===== config.mk =====
export PLATFORM = asap7
export DESIGN_NAME = lsu_mem_master_flat
export DESIGN_NICKNAME = d
export VERILOG_FILES = /design/src/rtl/lsu_mem_master_if.sv /design/src/rtl/lsu_mem_master.sv /design/src/flat_wrapper.sv
export SDC_FILE = /design/constraint.sdc
export NUM_CORES = 1
export LEC_CHECK = 0
export BUFFER_PORTS_ARGS = -buffer_cell BUFx3_ASAP7_75t_R
export CAP_MARGIN = 20
export CORE_ASPECT_RATIO = 0.75
export CORE_MARGIN = 1.5
export CORE_UTILIZATION = 60
export CORNER = BC
export DETAILED_ROUTE_END_ITERATION = 10
export GPL_ROUTABILITY_DRIVEN = 0
export PLACE_DENSITY_LB_ADDON = 0.08
export SLEW_MARGIN = 20
export SYNTH_ARGS = -nofsm -noshare
export SYNTH_HDL_FRONTEND = slang
export SYNTH_SLANG_ARGS = --single-unit

===== constraint.sdc =====
# times in ps, capacitances in fF
create_clock -name clk -period 1540 [get_ports clk]
set_input_delay 154 -clock clk [delete_from_list [all_inputs] [get_ports clk]]
set_output_delay 154 -clock clk [all_outputs]
set_load 5 [all_outputs]

===== src/rtl/lsu_mem_master_if.sv =====
// Bundle of the CPU request/response channels and the data-memory port
// for the load/store initiator. The master modport is the initiator's view.
interface lsu_mem_master_if;
  // CPU request channel
  logic        req_valid;
  logic        req_ready;
  logic        req_we;
  logic [1:0]  req_len;
  logic        req_sign;
  logic [31:0] req_addr;
  logic [31:0] req_wdata;
  // CPU response channel
  logic        resp_valid;
  logic        resp_ready;
  logic [31:0] resp_rdata;
  logic        resp_err;
  logic        resp_split;
  // Data-memory port
  logic        mem_read;
  logic        mem_write;
  logic [1:0]  mem_len;
  logic        mem_sign;
  logic [31:0] mem_addr;
  logic [31:0] mem_wdata;
  logic [31:0] mem_rdata;

  modport master (
    input  req_valid, req_we, req_len, req_sign, req_addr, req_wdata,
    input  resp_ready, mem_rdata,
    output req_ready, resp_valid, resp_rdata, resp_err, resp_split,
    output mem_read, mem_write, mem_len, mem_sign, mem_addr, mem_wdata
  );

  modport slave (
    output req_valid, req_we, req_len, req_sign, req_addr, req_wdata,
    output resp_ready, mem_rdata,
    input  req_ready, resp_valid, resp_rdata, resp_err, resp_split,
    input  mem_read, mem_write, mem_len, mem_sign, mem_addr, mem_wdata
  );
endinterface


===== src/rtl/lsu_mem_master.sv =====
// Load/store initiator: accepts one CPU request at a time, drives the
// byte-addressed data memory, splits misaligned accesses into little-endian
// byte transactions, rebuilds/extends load data and returns a response.
module lsu_mem_master #(
  parameter int SIZE        = 4096,
  parameter bit ALLOW_SPLIT = 1'b1
) (
  input logic             clk,
  input logic             rst,
  lsu_mem_master_if.master bus
);

  // Access length codes shared with the memory's LSLength input
  localparam logic [1:0] LEN_BYTE = 2'b00;
  localparam logic [1:0] LEN_HALF = 2'b01;
  localparam logic [1:0] LEN_WORD = 2'b10;

  localparam logic [32:0] SIZE_LIM = 33'(SIZE);

  typedef enum logic [1:0] {IDLE, ISSUE, CAPT, RESP} state_t;

  state_t      state_q;
  logic        we_q, sign_q, split_q, err_q;
  logic [1:0]  len_q, k_q, last_k_q;
  logic [31:0] addr_q, wdata_q, buf_q;

  logic        req_ready_q, resp_valid_q, resp_err_q, resp_split_q;
  logic [31:0] resp_rdata_q;
  logic        mem_read_q, mem_write_q, mem_sign_q;
  logic [1:0]  mem_len_q;
  logic [31:0] mem_addr_q, mem_wdata_q;

  logic [2:0]  dec_nbytes;
  logic        dec_len_ok, dec_aligned, dec_oob, dec_err;
  logic [31:0] cap_word, cap_ext;

  // Decode the incoming request: size, alignment, 33-bit bounds check, error
  always_comb begin
    dec_nbytes  = 3'd1;
    dec_len_ok  = 1'b1;
    dec_aligned = 1'b1;
    case (bus.req_len)
      LEN_BYTE: dec_nbytes = 3'd1;
      LEN_HALF: begin
        dec_nbytes  = 3'd2;
        dec_aligned = ~bus.req_addr[0];
      end
      LEN_WORD: begin
        dec_nbytes  = 3'd4;
        dec_aligned = (bus.req_addr[1:0] == 2'b00);
      end
      default: dec_len_ok = 1'b0;
    endcase
    dec_oob = ({1'b0, bus.req_addr} + {30'b0, dec_nbytes}) > SIZE_LIM;
    dec_err = ~dec_len_ok | dec_oob | (~dec_aligned & ~ALLOW_SPLIT);
  end

  // Merge the byte arriving now into lane k of the split-load buffer
  for (genvar gi = 0; gi < 4; gi++) begin : g_cap
    assign cap_word[8*gi +: 8] = (k_q == 2'(gi)) ? bus.mem_rdata[7:0] : buf_q[8*gi +: 8];
  end

  // Split loads only occur for halfwords and words; halfwords need extension
  assign cap_ext = (len_q == LEN_HALF)
                 ? (sign_q ? {{16{cap_word[15]}}, cap_word[15:0]} : {16'b0, cap_word[15:0]})
                 : cap_word;

  // Main FSM with registered outputs; strobes default low so each lasts one cycle
  always_ff @(posedge clk or posedge rst) begin
    if (rst) begin
      state_q      <= IDLE;
      we_q         <= 1'b0;
      sign_q       <= 1'b0;
      split_q      <= 1'b0;
      err_q        <= 1'b0;
      len_q        <= LEN_BYTE;
      k_q          <= 2'd0;
      last_k_q     <= 2'd0;
      addr_q       <= 32'd0;
      wdata_q      <= 32'd0;
      buf_q        <= 32'd0;
      req_ready_q  <= 1'b1;
      resp_valid_q <= 1'b0;
      resp_err_q   <= 1'b0;
      resp_split_q <= 1'b0;
      resp_rdata_q <= 32'd0;
      mem_read_q   <= 1'b0;
      mem_write_q  <= 1'b0;
      mem_sign_q   <= 1'b0;
      mem_len_q    <= 2'd0;
      mem_addr_q   <= 32'd0;
      mem_wdata_q  <= 32'd0;
    end else begin
      mem_read_q  <= 1'b0;
      mem_write_q <= 1'b0;
      case (state_q)
        IDLE: begin
          if (bus.req_valid) begin
            we_q        <= bus.req_we;
            sign_q      <= bus.req_sign;
            len_q       <= bus.req_len;
            addr_q      <= bus.req_addr;
            wdata_q     <= bus.req_wdata;
            k_q         <= 2'd0;
            last_k_q    <= 2'(dec_nbytes - 3'd1);
            buf_q       <= 32'd0;
            req_ready_q <= 1'b0;
            // Errors take the issue slot with strobes held low, so the
            // response appears one cycle after accept with no memory access
            state_q     <= ISSUE;
            if (dec_err) begin
              err_q   <= 1'b1;
              split_q <= 1'b0;
            end else begin
              err_q       <= 1'b0;
              split_q     <= ~dec_aligned;
              mem_read_q  <= ~bus.req_we;
              mem_write_q <= bus.req_we;
              mem_addr_q  <= bus.req_addr;
              if (dec_aligned) begin
                mem_len_q   <= bus.req_len;
                mem_sign_q  <= bus.req_sign;
                mem_wdata_q <= bus.req_wdata;
              end else begin
                mem_len_q   <= LEN_BYTE;
                mem_sign_q  <= 1'b0;
                mem_wdata_q <= {24'b0, bus.req_wdata[7:0]};
              end
            end
          end
        end
        ISSUE: begin
          if (err_q) begin
            state_q      <= RESP;
            resp_valid_q <= 1'b1;
            resp_err_q   <= 1'b1;
            resp_split_q <= 1'b0;
            resp_rdata_q <= 32'd0;
          end else if (!we_q) begin
            state_q <= CAPT;
          end else if (!split_q || (k_q == last_k_q)) begin
            state_q      <= RESP;
            resp_valid_q <= 1'b1;
            resp_err_q   <= 1'b0;
            resp_split_q <= split_q;
            resp_rdata_q <= 32'd0;
          end else begin
            k_q         <= k_q + 2'd1;
            mem_write_q <= 1'b1;
            mem_addr_q  <= addr_q + {30'b0, k_q + 2'd1};
            mem_wdata_q <= {24'b0, wdata_q[{k_q + 2'd1, 3'b000} +: 8]};
          end
        end
        CAPT: begin
          if (!split_q) begin
            state_q      <= RESP;
            resp_valid_q <= 1'b1;
            resp_err_q   <= 1'b0;
            resp_split_q <= 1'b0;
            resp_rdata_q <= bus.mem_rdata;
          end else if (k_q == last_k_q) begin
            state_q      <= RESP;
            resp_valid_q <= 1'b1;
            resp_err_q   <= 1'b0;
            resp_split_q <= 1'b1;
            resp_rdata_q <= cap_ext;
          end else begin
            buf_q      <= cap_word;
            k_q        <= k_q + 2'd1;
            mem_read_q <= 1'b1;
            mem_addr_q <= addr_q + {30'b0, k_q + 2'd1};
            state_q    <= ISSUE;
          end
        end
        RESP: begin
          if (bus.resp_ready) begin
            state_q      <= IDLE;
            req_ready_q  <= 1'b1;
            resp_valid_q <= 1'b0;
            resp_err_q   <= 1'b0;
            resp_split_q <= 1'b0;
            resp_rdata_q <= 32'd0;
          end
        end
        default: state_q <= IDLE;
      endcase
    end
  end

  assign bus.req_ready  = req_ready_q;
  assign bus.resp_valid = resp_valid_q;
  assign bus.resp_rdata = resp_rdata_q;
  assign bus.resp_err   = resp_err_q;
  assign bus.resp_split = resp_split_q;
  assign bus.mem_read   = mem_read_q;
  assign bus.mem_write  = mem_write_q;
  assign bus.mem_len    = mem_len_q;
  assign bus.mem_sign   = mem_sign_q;
  assign bus.mem_addr   = mem_addr_q;
  assign bus.mem_wdata  = mem_wdata_q;

endmodule


===== src/flat_wrapper.sv =====
// flat-port wrapper written by rule: the top's interface ports become plain ports
module lsu_mem_master_flat 
#(
  parameter int SIZE        = 4096,
  parameter bit ALLOW_SPLIT = 1'b1
)
  (clk, rst, bus_req_valid, bus_req_we, bus_req_len, bus_req_sign, bus_req_addr, bus_req_wdata, bus_resp_ready, bus_mem_rdata, bus_req_ready, bus_resp_valid, bus_resp_rdata, bus_resp_err, bus_resp_split, bus_mem_read, bus_mem_write, bus_mem_len, bus_mem_sign, bus_mem_addr, bus_mem_wdata);
  lsu_mem_master_if bus_i ();
  input logic clk;
  input logic rst;
  input wire logic [$bits(bus_i.req_valid)-1:0] bus_req_valid;
  input wire logic [$bits(bus_i.req_we)-1:0] bus_req_we;
  input wire logic [$bits(bus_i.req_len)-1:0] bus_req_len;
  input wire logic [$bits(bus_i.req_sign)-1:0] bus_req_sign;
  input wire logic [$bits(bus_i.req_addr)-1:0] bus_req_addr;
  input wire logic [$bits(bus_i.req_wdata)-1:0] bus_req_wdata;
  input wire logic [$bits(bus_i.resp_ready)-1:0] bus_resp_ready;
  input wire logic [$bits(bus_i.mem_rdata)-1:0] bus_mem_rdata;
  output wire logic [$bits(bus_i.req_ready)-1:0] bus_req_ready;
  output wire logic [$bits(bus_i.resp_valid)-1:0] bus_resp_valid;
  output wire logic [$bits(bus_i.resp_rdata)-1:0] bus_resp_rdata;
  output wire logic [$bits(bus_i.resp_err)-1:0] bus_resp_err;
  output wire logic [$bits(bus_i.resp_split)-1:0] bus_resp_split;
  output wire logic [$bits(bus_i.mem_read)-1:0] bus_mem_read;
  output wire logic [$bits(bus_i.mem_write)-1:0] bus_mem_write;
  output wire logic [$bits(bus_i.mem_len)-1:0] bus_mem_len;
  output wire logic [$bits(bus_i.mem_sign)-1:0] bus_mem_sign;
  output wire logic [$bits(bus_i.mem_addr)-1:0] bus_mem_addr;
  output wire logic [$bits(bus_i.mem_wdata)-1:0] bus_mem_wdata;
  assign bus_i.req_valid = bus_req_valid;
  assign bus_i.req_we = bus_req_we;
  assign bus_i.req_len = bus_req_len;
  assign bus_i.req_sign = bus_req_sign;
  assign bus_i.req_addr = bus_req_addr;
  assign bus_i.req_wdata = bus_req_wdata;
  assign bus_i.resp_ready = bus_resp_ready;
  assign bus_i.mem_rdata = bus_mem_rdata;
  assign bus_req_ready = bus_i.req_ready;
  assign bus_resp_valid = bus_i.resp_valid;
  assign bus_resp_rdata = bus_i.resp_rdata;
  assign bus_resp_err = bus_i.resp_err;
  assign bus_resp_split = bus_i.resp_split;
  assign bus_mem_read = bus_i.mem_read;
  assign bus_mem_write = bus_i.mem_write;
  assign bus_mem_len = bus_i.mem_len;
  assign bus_mem_sign = bus_i.mem_sign;
  assign bus_mem_addr = bus_i.mem_addr;
  assign bus_mem_wdata = bus_i.mem_wdata;
  lsu_mem_master #(.SIZE(SIZE), .ALLOW_SPLIT(ALLOW_SPLIT)) u_core (.clk(clk), .rst(rst), .bus(bus_i));
endmodule

==> results of run 1 <==
-- report_power, final --
| part | switching (W) | total [W] | internal, W |
|---|---|---|---|
| clock | 0.0000735 | 0.000178 | 0.000104 |
| combinational | 0.000299 | 0.000574 | 0.000275 |
| sequential | 0.0000542 | 0.000351 | 0.000297 |
| total | 0.000426 | 0.00110 | 0.000676 |
-- metal layers --
metal | share of wire, % | vias to the layer above
M7 | 0 | -
M6 | 0 | 0
M5 | 4.6 | 0
M4 | 17 | 180
M3 | 44 | 1382
M2 | 34 | 7985
M1 | - | 5233
-- worst max-delay path, stage by stage (launching register included) --
cell and delay [ps]:
DFFASRHQNx1 81, XNOR2x2 36, AO21x1 43, OR4x1 99, AND2x2 48, NAND2x1 69
AND5x1 37, AND4x2 52, AO221x1 34, AND3x1 19
-- sequential cells by signal, indices dropped and copies added, names as in the netlist, 2 cells and up --
signal                 count
u_core.bus.mem_wdata      32
u_core.bus.mem_addr       32
u_core.wdata_q            32
u_core.len_q               2
u_core.state_q             2
u_core.k_q                 2
u_core.bus.mem_len         2
u_core.addr_q             32
u_core.buf_q              32
u_core.bus.resp_rdata     32
u_core.last_k_q            2
-- synthesized netlist by cell type (all sizes together) (4+ instances only) --
cell type and count:
AND2 59, AND3 56, AND4 18, AND5 8, AO21 126, AO22 5
AO221 35, AO31 5, AO32 73, AOI21 7, AOI211 4, BUF 104
DFFASRHQN 213, INV 177, NAND2 100, NOR2 44, OA21 86, OA211 63
OAI21 17, OR2 26, OR3 31, OR4 22, OR5 22, XNOR2 17
XOR2 20
-- per-stage QoR --
step	hold slack, ps	setup WS [ps]	cells
2_1_floorplan	36.9	835	1558
3_3_place_gp	41.6	968	1775
3_5_place_dp	41.5	961	1776
4_1_cts	41.7	995	1820
5_1_grt	43.4	971	1820
6_report	43.2	978	1820
-- layout make-up --
type / instances / share of cell area [%]
Multi-Input combinational cell: 851 / 41.3
Sequential cell: 213 / 37.5
Clock buffer: 44 / 3.01
Tie cell: 213 / 4.33
Inverter: 177 / 3.62
Tap cell: 110 / 1.49
Timing Repair Buffer: 212 / 8.77
-- layout by cell type (no fill, tap or decap), drive strengths merged, types with 7 or more instances in the layout --
master,n
AND2,59
AND3,56
AND4,18
AND5,8
AO21,126
AO221,35
AO32,73
AOI21,7
BUF,256
DFFASRHQN,213
INV,177
NAND2,100
NOR2,44
OA21,86
OA211,63
OAI21,17
OR2,26
OR3,31
OR4,22
OR5,22
TIEHI,213
XNOR2,17
XOR2,20
-- how the worst min path moves through the flow --
stage | end | cells after the start | start
2_1_floorplan | u_core.bus.mem_len[1]$_DFFE_PP0P_ | 1 | u_core.bus.mem_len[1]$_DFFE_PP0P_
3_3_place_gp | u_core.bus.mem_len[1]$_DFFE_PP0P_ | 1 | u_core.bus.mem_len[1]$_DFFE_PP0P_
3_5_place_dp | u_core.bus.mem_len[1]$_DFFE_PP0P_ | 1 | u_core.bus.mem_len[1]$_DFFE_PP0P_
4_1_cts | u_core.bus.mem_len[1]$_DFFE_PP0P_ | 1 | u_core.bus.mem_len[1]$_DFFE_PP0P_
5_1_grt | u_core.bus.mem_len[1]$_DFFE_PP0P_ | 1 | u_core.bus.mem_len[1]$_DFFE_PP0P_
6_report | u_core.bus.mem_len[1]$_DFFE_PP0P_ | 1 | u_core.bus.mem_len[1]$_DFFE_PP0P_
-- cell families (layout without fill, tap and decap cells) --
group / count (synthesis) / in the layout / synth area share (%)
other cells: 1 / 213 / 0.0236
flops: 213 / 213 / 43.5
fa+ha+maj: 1 / 1 / 0.110
buf+inv: 281 / 433 / 8.58
xor+xnor: 37 / 37 / 3.20
compound gates: 426 / 426 / 25.3
simple gates: 387 / 387 / 19.3
==> results.md, run 1 <==
- Status: finished, violations left
- Violated checks: slew limit
- Most Used Layer, Global Route: M2
- Rows: between 50 and 60
- Ratio of routed vias to standard cells: roughly 8.1
- Critical register-to-register path endpoint: u_core.bus.mem_addr[4]$_DFFE_PP0P_
- Clk root buf: BUFx4
- Layout-stage area growth over the synthesis result: 16.1%
- Fraction of registers with async set/reset: 100%
- Leading cell types by total area after synthesis: DFFASRHQNx1, AO21x1, OA21x2, NAND2x1, AO32x1
- Diode insertion count for antenna repair: 0
- Placement Cell Area: around 210 µm²
- VDD IR max: 1.51 mV
- First-pass GRT wire length: 7.06 mm
- Initial core utilization: 61.7%
- Critical path startpoint: u_core.k_q[1]$_DFFE_PP0P_
- M3 Use GR: roughly a quarter
- Min-Delay Path Class: reg2reg
- Maximum number of pins on one net before global-route repair: roughly 130
- Required arrival time at the worst endpoint: 1597 ps
- Minimum clock period after layout: between 500 and 600 ps
- Top fanout value on the critical path: 38
- Kind of launch point of the worst setup path: flop
- M2 Track Usage GR: between 30% and 40%
- TritonCTS Sinks: 213
- Highest Clock Rate: about 1800 MHz
- Total number of nets in the final design: 1,797
- DRT iter0 DRCs: around 400
- Number of buffers between clock root and the deepest sink: 3
- Number of nets with antenna violations after routing: 0
- Die height: between 15 and 20 µm
- Number of buffers inserted to repair setup after CTS: 0
- Wire per inst: approximately 2.6 µm
- TritonCTS clock tree: done
- Critical R2R Launch: u_core.k_q[1]$_DFFE_PP0P_
- Post-route DRC: 0
- Setup repair after global routing missed its margin: false
- M4 track demand over resource: between 5 and 6%
- First drt pass iteration count: 4
- Inserted Clock Buffers: 24
- Via count of the first global-routing pass: 12,900
- Number of resized instances in the post-cts repair step: 0
- Yosys Warn Count: 1
- Total power divided by cell area: 5120 nW/µm²
- Post-synthesis sequential area ratio: approximately 44%
- Total vias in the final route: ~15,000
- Type of the setup path with the least slack: reg2reg
- Relative slew slack: -5.05%
- Utilization of the core after routing: 71.6%
- Die footprint: 425 µm²
- Count of fill cells added during filler insertion: roughly 1,600
- Boundary pin count: between 200 and 250
- Clock tree skew after final layout: about 6.2 ps
- M4 wire length: roughly 780 µm
- Wire length on M2: ~1.6 mm
- Fin Setup TNS: 0 ps
- WL final: around 4.7 mm
- Worst setup slack for register-to-register paths: around 980 ps
- Seq. cell area: 80.7 µm²
- Number of input and output port buffers inserted: approximately 210
- Worst skew pair latency: between 70 and 80 ps
- Distinct cell type count after synthesis: 42
- Gate Count Post-Synth: between 1,000 and 1,500
- Crit path DAT: between 600 and 700 ps
- Total length of routed M3 wires: just over 2 mm
- Horizontal die dimension: 23.3 µm
- Power, Total: 0.00110 W
- Hold_buf cts: 0
- Per-instance average area after synthesis: ~0.14 µm²
- Endpoint type of the worst setup path: flop
- Final non-filler cell area: 215 µm²
- CP Capture Point: u_core.bus.mem_addr[4]$_DFFE_PP0P_
- HPWL after DPL: between 3 and 4 mm
- Flip-flop and latch count after synthesis: around 210
- Final max-slew violation count: 24
- Aggregate global-route resource usage: approximately 13%
- Post-Syn Area: 186 µm²
- GRT Residual Overflow: 0
- Final number of hold-violating endpoints: 0
- Pin slew with the least headroom to its limit: between 300 and 400 ps
- Worst r2r path cells: 9
- Yosys top cell by area: DFFASRHQNx1
- Final period utilization: between 30% and 40%
- Maximum Capacitance Violations: 0
- Clock-pin slew of the registers on the worst-case setup and hold paths: ~11 ps
- Leak Pwr: between 100 and 150 nW
- Multi-input logic area: approximately 89 µm²
- Most common flop cell mapped by yosys: DFFASRHQNx1
- Ratio of cells with drive above 1 in the final layout: between 30% and 40%
- Area share of the leading cell type in the synthesized netlist: 43.5%
- CTS H-tree depth: 1
- Count of final setup violators: 0
- Placeable Area: 301 µm²
(Power assumes the default switching activity.)
==> run 2, diff against run 1 <==
--- a/config.mk
+++ b/config.mk
@@ -5,6 +5,7 @@
 export SDC_FILE = /design/constraint.sdc
 export NUM_CORES = 1
 export LEC_CHECK = 0
+export ABC_AREA = 1
 export BUFFER_PORTS_ARGS = -buffer_cell BUFx3_ASAP7_75t_R
 export CAP_MARGIN = 20
 export CORE_ASPECT_RATIO = 0.75
==> constraint.sdc (replaced) <==
# times in ps, capacitances in fF
create_clock -name clk -period 590 [get_ports clk]
set_input_delay 59 -clock clk [delete_from_list [all_inputs] [get_ports clk]]
set_output_delay 59 -clock clk [all_outputs]
set_load 5 [all_outputs]
==> results.md, run 2 <==
- Via count of the first global-routing pass: 14,100 (+9.8%)
- Area share of the leading cell type in the synthesized netlist: 36.2% (-7.3 points)
- Most common cell in the netlist: INVx1
- CTS H-tree depth: 1 (unchanged)
- Count of final setup violators: 0 (unchanged)
- Wire per inst: 2.42 µm (-5.3%)
- TritonCTS Sinks: 213 (unchanged)
- Post-synthesis sequential area ratio: 36.2% (-7.3 points)
- Crit path DAT: 585 ps (-34 ps)
- Final number of hold-violating endpoints: 0 (unchanged)
- Horizontal die dimension: 25.3 µm (+8.4%)
- Relative slew slack: -1.68% (+3.4 points)
- GRT Residual Overflow: 0 (unchanged)
- Yosys top cell by area: DFFASRHQNx1
- Final max-slew violation count: 6 (-75%)
- Commonest cells after routing, fill and taps aside: INVx1, BUFx3, DFFASRHQNx1, TIEHIx1, AO21x1
- Number of buffers inserted to repair setup after CTS: 0 (unchanged)
- Post-route DRC: 0 (unchanged)
- Worst setup slack for register-to-register paths: 62 ps (-916 ps)
- Worst r2r path cells: 10 (+1)
- Number of input and output port buffers inserted: 208 (unchanged)
- Kind of launch point of the worst setup path: flop
- Clock tree skew after final layout: 7.43 ps (+1.27 ps)
- Die footprint: 497 µm² (+17%)
- Minimum clock period after layout: 528 ps (-34.2 ps)
- Most frequent standard cell in the layout excluding fill and tap cells: INVx1
- Endpoint type of the worst setup path: flop
- Critical R2R Launch: u_core.state_q[0]$_DFFE_PP0P_
- Fin Setup TNS: 0 ps (unchanged)
- Fraction of registers with async set/reset: 100% (unchanged)
- HPWL after DPL: 3.77 mm (+14%)
- Ratio of routed vias to standard cells: 7.58 (-6.6%)
- First-pass GRT wire length: 7.85 mm (+11%)
- Distinct cell type count after synthesis: 39 (-7.1%)
- Layout-stage area growth over the synthesis result: 13.2%
- Total number of nets in the final design: 2,062 (+15%)
- Status: finished, violations left
- Hold_buf cts: 0 (unchanged)
- Switching power total: 0.00162 W (+280%)
- Type of the setup path with the least slack: reg2reg
- Worst slack at placement: 96.4 ps (-865 ps)
- Placed Cells incl. Taps: 2,063 (+16%)
- Worst Setup Slack, final: 62.2 ps (-916 ps)
- Total vias in the final route: 15,800 (+6.9%)
- Critical register-to-register path endpoint: u_core.bus.mem_addr[27]$_DFFE_PP0P_
- First drt pass iteration count: 4 (unchanged)
- Gate Count Post-Synth: 1,600 (+19%)
- Post-Syn Area: 223 µm² (+20%)
- Total power divided by cell area: 13,600 nW/µm² (+170%)
- Initial core utilization: 61.0% (-0.73 points)
- Placeable Area: 366 µm² (+22%)
- Pin slew with the least headroom to its limit: 325 ps (-10.8 ps)
- Maximum number of pins on one net before global-route repair: 97 (-26%)
- Inserted Clock Buffers: 13 (-46%)
- Violated checks: slew limit
- Utilization of the core after routing: 69.0% (-2.6 points)
- Clk root buf: BUFx8
- Per-instance average area after synthesis: 0.139 µm² (+1.1%)
- Aggregate global-route resource usage: 12.1% (-0.71 points)
- Switching share of total power: 47.1% (+8.5 points)
- DRT iter0 DRCs: 356 (-10%)
- Clock-pin slew of the registers on the worst-case setup and hold paths: 16 ps (+5 ps)
- Gate power share: 59.6% (+7.6 points)
- Number of buffers between clock root and the deepest sink: 3 (unchanged)
- Final period utilization: 89.5% (+53 points)
- Share of total power in the clock network: 11.5% (-4.6 points)
- Min-Delay Path Class: in2async
- Leak Pwr: 131 nW (+16%)
- WL final: 5.05 mm (+8.4%)
- Ratio of cells with drive above 1 in the final layout: 26.8% (-5.1 points)
- Rows: 61 (+11%)
- Internal power component: 0.00182 W (+170%)
- Highest Clock Rate: 1890 MHz (+6.5%)
- TritonCTS clock tree: done
- Required arrival time at the worst endpoint: 647 ps (-950 ps)
- Most numerous cell types in the synthesized netlist: INVx1, DFFASRHQNx1, AO21x1
- Yosys Warn Count: 1 (unchanged)
- Post-route insts no fill: 2,084 (+15%)
- Smallest hold slack: 3.41 ps (-39.8 ps)
- Diode insertion count for antenna repair: 0 (unchanged)
- Boundary pin count: 209 (unchanged)
- Maximum Capacitance Violations: 0 (unchanged)
- Leading cell types by total area after synthesis: DFFASRHQNx1, NAND3x2, AO21x1, OAI21x1, NOR2x1
- Worst skew pair latency: 65 ps (-9 ps)
- Flip-flop and latch count after synthesis: 213 (unchanged)
- Number of nets with antenna violations after routing: 0 (unchanged)
- Number of resized instances in the post-cts repair step: 0 (unchanged)
- Setup repair after global routing missed its margin: false
- Top fanout value on the critical path: 34 (-11%)
- Die height: 19.7 µm (+8.0%)
- Most common flop cell mapped by yosys: DFFASRHQNx1
- Power share of the sequential group: 28.9% (-3.0 points)
- VDD IR max: 6.73 mV (+350%)
-- run 2: cell types whose count changed after synthesis, sizes merged, moves of 30 or more --
cell,before,now
OA211,63,0
INV,177,248
NAND3,0,86
AO221,35,0
NOR2,44,169
OR3,31,1
OA21,86,49
AO32,73,6
AO21,126,173
OAI21,17,126
NAND2,100,156
-- run 2: per-layer routing --
layer  part of all wire, %  up-vias  global-route usage [%]  wire [µm]
M1                       -     5646                       -          -
M2                      37     8774                    30.8       1880
M3                      46     1203                    23.1       2300
M4                      13      176                    3.49        661
M5                     4.1        0                    2.45        205
M6                       0        0                       0          0
M7                       0        -                       0          0
-- run 2: worst max path at each step --
stage / end / slack [ps] / cells after the start / from
2_1_floorplan: u_core.bus.mem_addr[31]$_DFFE_PP0P_ / 177 / 20 / u_core.k_q[1]$_DFFE_PP0P_
6_report: u_core.bus.mem_addr[27]$_DFFE_PP0P_ / 62 / 10 / u_core.state_q[0]$_DFFE_PP0P_
5_1_grt: u_core.bus.mem_addr[31]$_DFFE_PP0P_ / 67 / 20 / u_core.k_q[1]$_DFFE_PP0P_
4_1_cts: u_core.bus.mem_addr[31]$_DFFE_PP0P_ / 95 / 20 / u_core.k_q[1]$_DFFE_PP0P_
3_3_place_gp: u_core.bus.mem_addr[31]$_DFFE_PP0P_ / 102 / 20 / u_core.k_q[1]$_DFFE_PP0P_
3_5_place_dp: u_core.bus.mem_addr[31]$_DFFE_PP0P_ / 96 / 20 / u_core.k_q[1]$_DFFE_PP0P_
-- run 2: cell type report --
class	count	area [µm²]
Multi-Input combinational cell	1037	122
Fill cell	1923	113
Sequential cell	213	80.7
Timing Repair Buffer	231	21.2
Inverter	248	11.0
Tie cell	213	9.32
Clock buffer	17	4.13
Tap cell	122	3.56
Clock inverter	3	0.321
-- run 2: power groups by stage --
stage | logic [W] | clock network (W) | registers (W)
floorplan | 0.00175 | 0 | 0.000967
global placement | 0.00201 | 0 | 0.00100
detailed placement | 0.00203 | 0 | 0.00100
CTS | 0.00203 | 0.000397 | 0.000993
global route | 0.00212 | 0.000413 | 0.00101
finish | 0.00205 | 0.000396 | 0.000994
-- run 2: logic make-up (layout without fill, tap and decap cells) --
kind of cell / Yosys count / in the layout / share of synthesized area (%)
AND/OR/NAND/NOR: 577 / 577 / 32.1
XOR/XNOR: 26 / 26 / 1.89
flip-flops: 213 / 213 / 36.2
adder cells (fa/ha/maj): 2 / 2 / 0.150
buffers and inverters: 349 / 499 / 9.06
other: 1 / 213 / 0.0196
AO/OA/AOI/OAI: 432 / 432 / 20.6
-- run 2: worst max-delay path, cell delays in order (launching register included) --
cell,delay [ps]
DFFASRHQNx1,63
INVx1,57
NOR2x1,70
INVx1,52
NOR2x1,14
BUFx3,27
INVx1,16
AND3x2,20
BUFx6f,22
NAND3x2,57
NAND2x2,8
-- run 2: metrics by stage --
stage / total power, W / area [µm²]
floorplan: 0.00272 / 232
global placement: 0.00301 / 247
detailed placement: 0.00303 / 248
CTS: 0.00342 / 252
global route: 0.00353 / 252
finish: 0.00344 / 252
==> run 3, diff against run 2 <==
--- a/config.mk
+++ b/config.mk
@@ -6,7 +6,7 @@
 export NUM_CORES = 1
 export LEC_CHECK = 0
 export ABC_AREA = 1
-export BUFFER_PORTS_ARGS = -buffer_cell BUFx3_ASAP7_75t_R
+export BUFFER_PORTS_ARGS = -buffer_cell BUFx2_ASAP7_75t_R
 export CAP_MARGIN = 20
 export CORE_ASPECT_RATIO = 0.75
 export CORE_MARGIN = 1.5
==> results.md, run 3 (synthesized netlist as in run 2, its figures left out) <==
- Setup repair after global routing missed its margin: false
- Highest Clock Rate: 1970 MHz (+3.8%)
- Clock tree skew after final layout: 7.15 ps (-0.277 ps)
- Commonest cells after routing, fill and taps aside: INVx1, DFFASRHQNx1, TIEHIx1
- DRT iter0 DRCs: 435 (+22%)
- WL final: 4.95 mm (-2.0%)
- Placeable Area: 366 µm² (unchanged)
- Gate power share: 59.1% (-0.5 points)
- Layout-stage area growth over the synthesis result: 11.8%
- WHS Path Cells: 2
- First drt pass iteration count: 4 (unchanged)
- Worst setup slack for register-to-register paths: 82 ps (+20 ps)
- Final period utilization: 86.1% (-3.3 points)
- Post-route DRC: 0 (unchanged)
- Share of total power in the clock network: 11.9% (+0.4 points)
- M3 Use GR: 21.9% (-1.1 points)
- Worst r2r path cells: 9 (-1)
- Power share of the sequential group: 29.0% (about the same)
- Final max-slew violation count: 0 (-6)
- Placed Cells incl. Taps: 2,068 (+0.24%)
- Count of final setup violators: 0 (unchanged)
- Multi-input logic area: 122 µm² (unchanged)
- Via count of the first global-routing pass: 14,000 (-0.88%)
- Critical register-to-register path endpoint: u_core.bus.mem_addr[17]$_DFFE_PP0P_
- Rows: 61 (unchanged)
- Number of input and output port buffers inserted: 208 (unchanged)
- Smallest hold slack: 7.93 ps (+4.52 ps)
- First-pass GRT wire length: 7.67 mm (-2.3%)
- Die height: 19.7 µm (unchanged)
- Relative slew slack: 24.9% (+27 points)
- Most frequent standard cell in the layout excluding fill and tap cells: INVx1
- TritonCTS clock tree: done
- Number of resized instances in the post-cts repair step: 0 (unchanged)
- Seq. cell area: 80.7 µm² (unchanged)
- Count of fill cells added during filler insertion: 1,918 (-0.26%)
- Clk root buf: BUFx8
- Most Used Layer, Global Route: M2
- Worst skew pair latency: 65 ps (about the same)
- Maximum Capacitance Violations: 0 (unchanged)
- Maximum number of pins on one net before global-route repair: 97 (unchanged)
- Minimum clock period after layout: 508 ps (-19.5 ps)
- M4 track demand over resource: 3.44% (-0.046 points)
- Hold EP: u_core.addr_q[31]$_DFFE_PP0P_
- Number of buffers between clock root and the deepest sink: 3 (unchanged)
- Aggregate global-route resource usage: 11.8% (-0.35 points)
- CTS H-tree depth: 1 (unchanged)
- Post-route insts no fill: 2,089 (+0.24%)
- Internal power component: 0.00177 W (-2.6%)
- Final number of hold-violating endpoints: 0 (unchanged)
- Critical R2R Launch: u_core.state_q[0]$_DFFE_PP0P_
- VDD IR max: 5.15 mV (-23%)
- Worst min-delay path startpoint: bus_req_addr[31]
- Endpoint type of the worst setup path: flop
- GRT Residual Overflow: 0 (unchanged)
- Top fanout value on the critical path: 34 (unchanged)
- Initial core utilization: 61.0% (unchanged)
- Min-Delay Path Class: in2reg
- Leak Pwr: 126 nW (-3.7%)
- Boundary pin count: 209 (unchanged)
- Clock-pin slew of the registers on the worst-case setup and hold paths: 15 ps (about the same)
- Switching power total: 0.00160 W (-1.3%)
- Die footprint: 497 µm² (unchanged)
- Total number of nets in the final design: 2,066 (+0.19%)
- Final non-filler cell area: 249 µm² (-1.2%)
- Wire per inst: 2.37 µm (-2.3%)
- Ratio of routed vias to standard cells: 7.46 (-1.6%)
- Inserted Clock Buffers: 13 (unchanged)
- HPWL after DPL: 3.72 mm (-1.3%)
- Total vias in the final route: 15,600 (-1.4%)
- Crit path DAT: 564 ps (-21 ps)
- Pin slew with the least headroom to its limit: 240 ps (-85.2 ps)
- Utilization of the core after routing: 68.2% (-0.82 points)
- Placement Cell Area: 245 µm² (-1.1%)
- Number of nets with antenna violations after routing: 0 (unchanged)
- Hold_buf cts: 0 (unchanged)
- M2 Track Usage GR: 30.1% (-0.67 points)
- Status: finished clean
- Type of the setup path with the least slack: reg2reg
- Switching share of total power: 47.4% (+0.33 points)
- Total power divided by cell area: 13,500 nW/µm² (-0.81%)
- Horizontal die dimension: 25.3 µm (unchanged)
- TritonCTS Sinks: 213 (unchanged)
- Kind of launch point of the worst setup path: flop
- Number of buffers inserted to repair setup after CTS: 0 (unchanged)
- Required arrival time at the worst endpoint: 645 ps (-2 ps)
- Fin Setup TNS: 0 ps (unchanged)
- Diode insertion count for antenna repair: 0 (unchanged)
- Ratio of cells with drive above 1 in the final layout: 27.0% (+0.19 points)
==> run 3: cell count changes in the layout (fill, tap and decap cells not counted), sizes merged <==
cell and delta:
BUF +6, INV -1
==> run 3: stage by stage <==
step	setup WS, ps	power (W)
finish	81.8	0.00337
global route	61.2	0.00348
CTS	94.2	0.00337
detailed placement	95.5	0.00297
global placement	100	0.00296
floorplan	177	0.00272
==> run 3: area by class of cell <==
type | count | area share (%)
clock inverters | 2 | 0.0585
inverters | 248 | 4.41
well taps | 122 | 1.43
repair buffers | 235 | 7.24
tie cells | 213 | 3.74
clock buffers | 19 | 1.78
multi-input cells | 1037 | 49.0
flip-flops and latches | 213 | 32.4
==> run 3: worst max-delay path, cell delays in order, from the launching register on <==
cell and delay (ps):
DFFASRHQNx1 62, INVx1 62, NOR2x1 67, INVx1 54
NOR2x1 21, INVx1 14, AND3x2 61, INVx2 88
OAI21x1 37, NAND2x2 8
==> run 3: worst max path at each step <==
stage,startpoint,end,cells after the start
final,u_core.state_q[0]$_DFFE_PP0P_,u_core.bus.mem_addr[17]$_DFFE_PP0P_,9
after global placement,u_core.state_q[0]$_DFFE_PP0P_,u_core.bus.mem_addr[21]$_DFFE_PP0P_,9
after floorplan,u_core.k_q[1]$_DFFE_PP0P_,u_core.bus.mem_addr[31]$_DFFE_PP0P_,20
after CTS,u_core.state_q[0]$_DFFE_PP0P_,u_core.bus.mem_addr[26]$_DFFE_PP0P_,9
after global routing,u_core.state_q[0]$_DFFE_PP0P_,u_core.bus.mem_addr[17]$_DFFE_PP0P_,9
after detailed placement,u_core.state_q[0]$_DFFE_PP0P_,u_core.bus.mem_addr[21]$_DFFE_PP0P_,9
==> run 3: routing by layer <==
metal | up-vias | wire, µm
M1 | 5648 | -
M2 | 8575 | 1850
M3 | 1170 | 2200
M4 | 185 | 672
M5 | 0 | 226
M6 | 0 | 0
M7 | - | 0
==> run 3: power by group through the flow <==
stage	sequential, W	combinational [W]	clock [W]
floorplan	0.000967	0.00175	0
global placement	0.000985	0.00197	0
detailed placement	0.000987	0.00199	0
CTS	0.000977	0.00199	0.000403
global route	0.000989	0.00207	0.000417
finish	0.000977	0.00199	0.000401
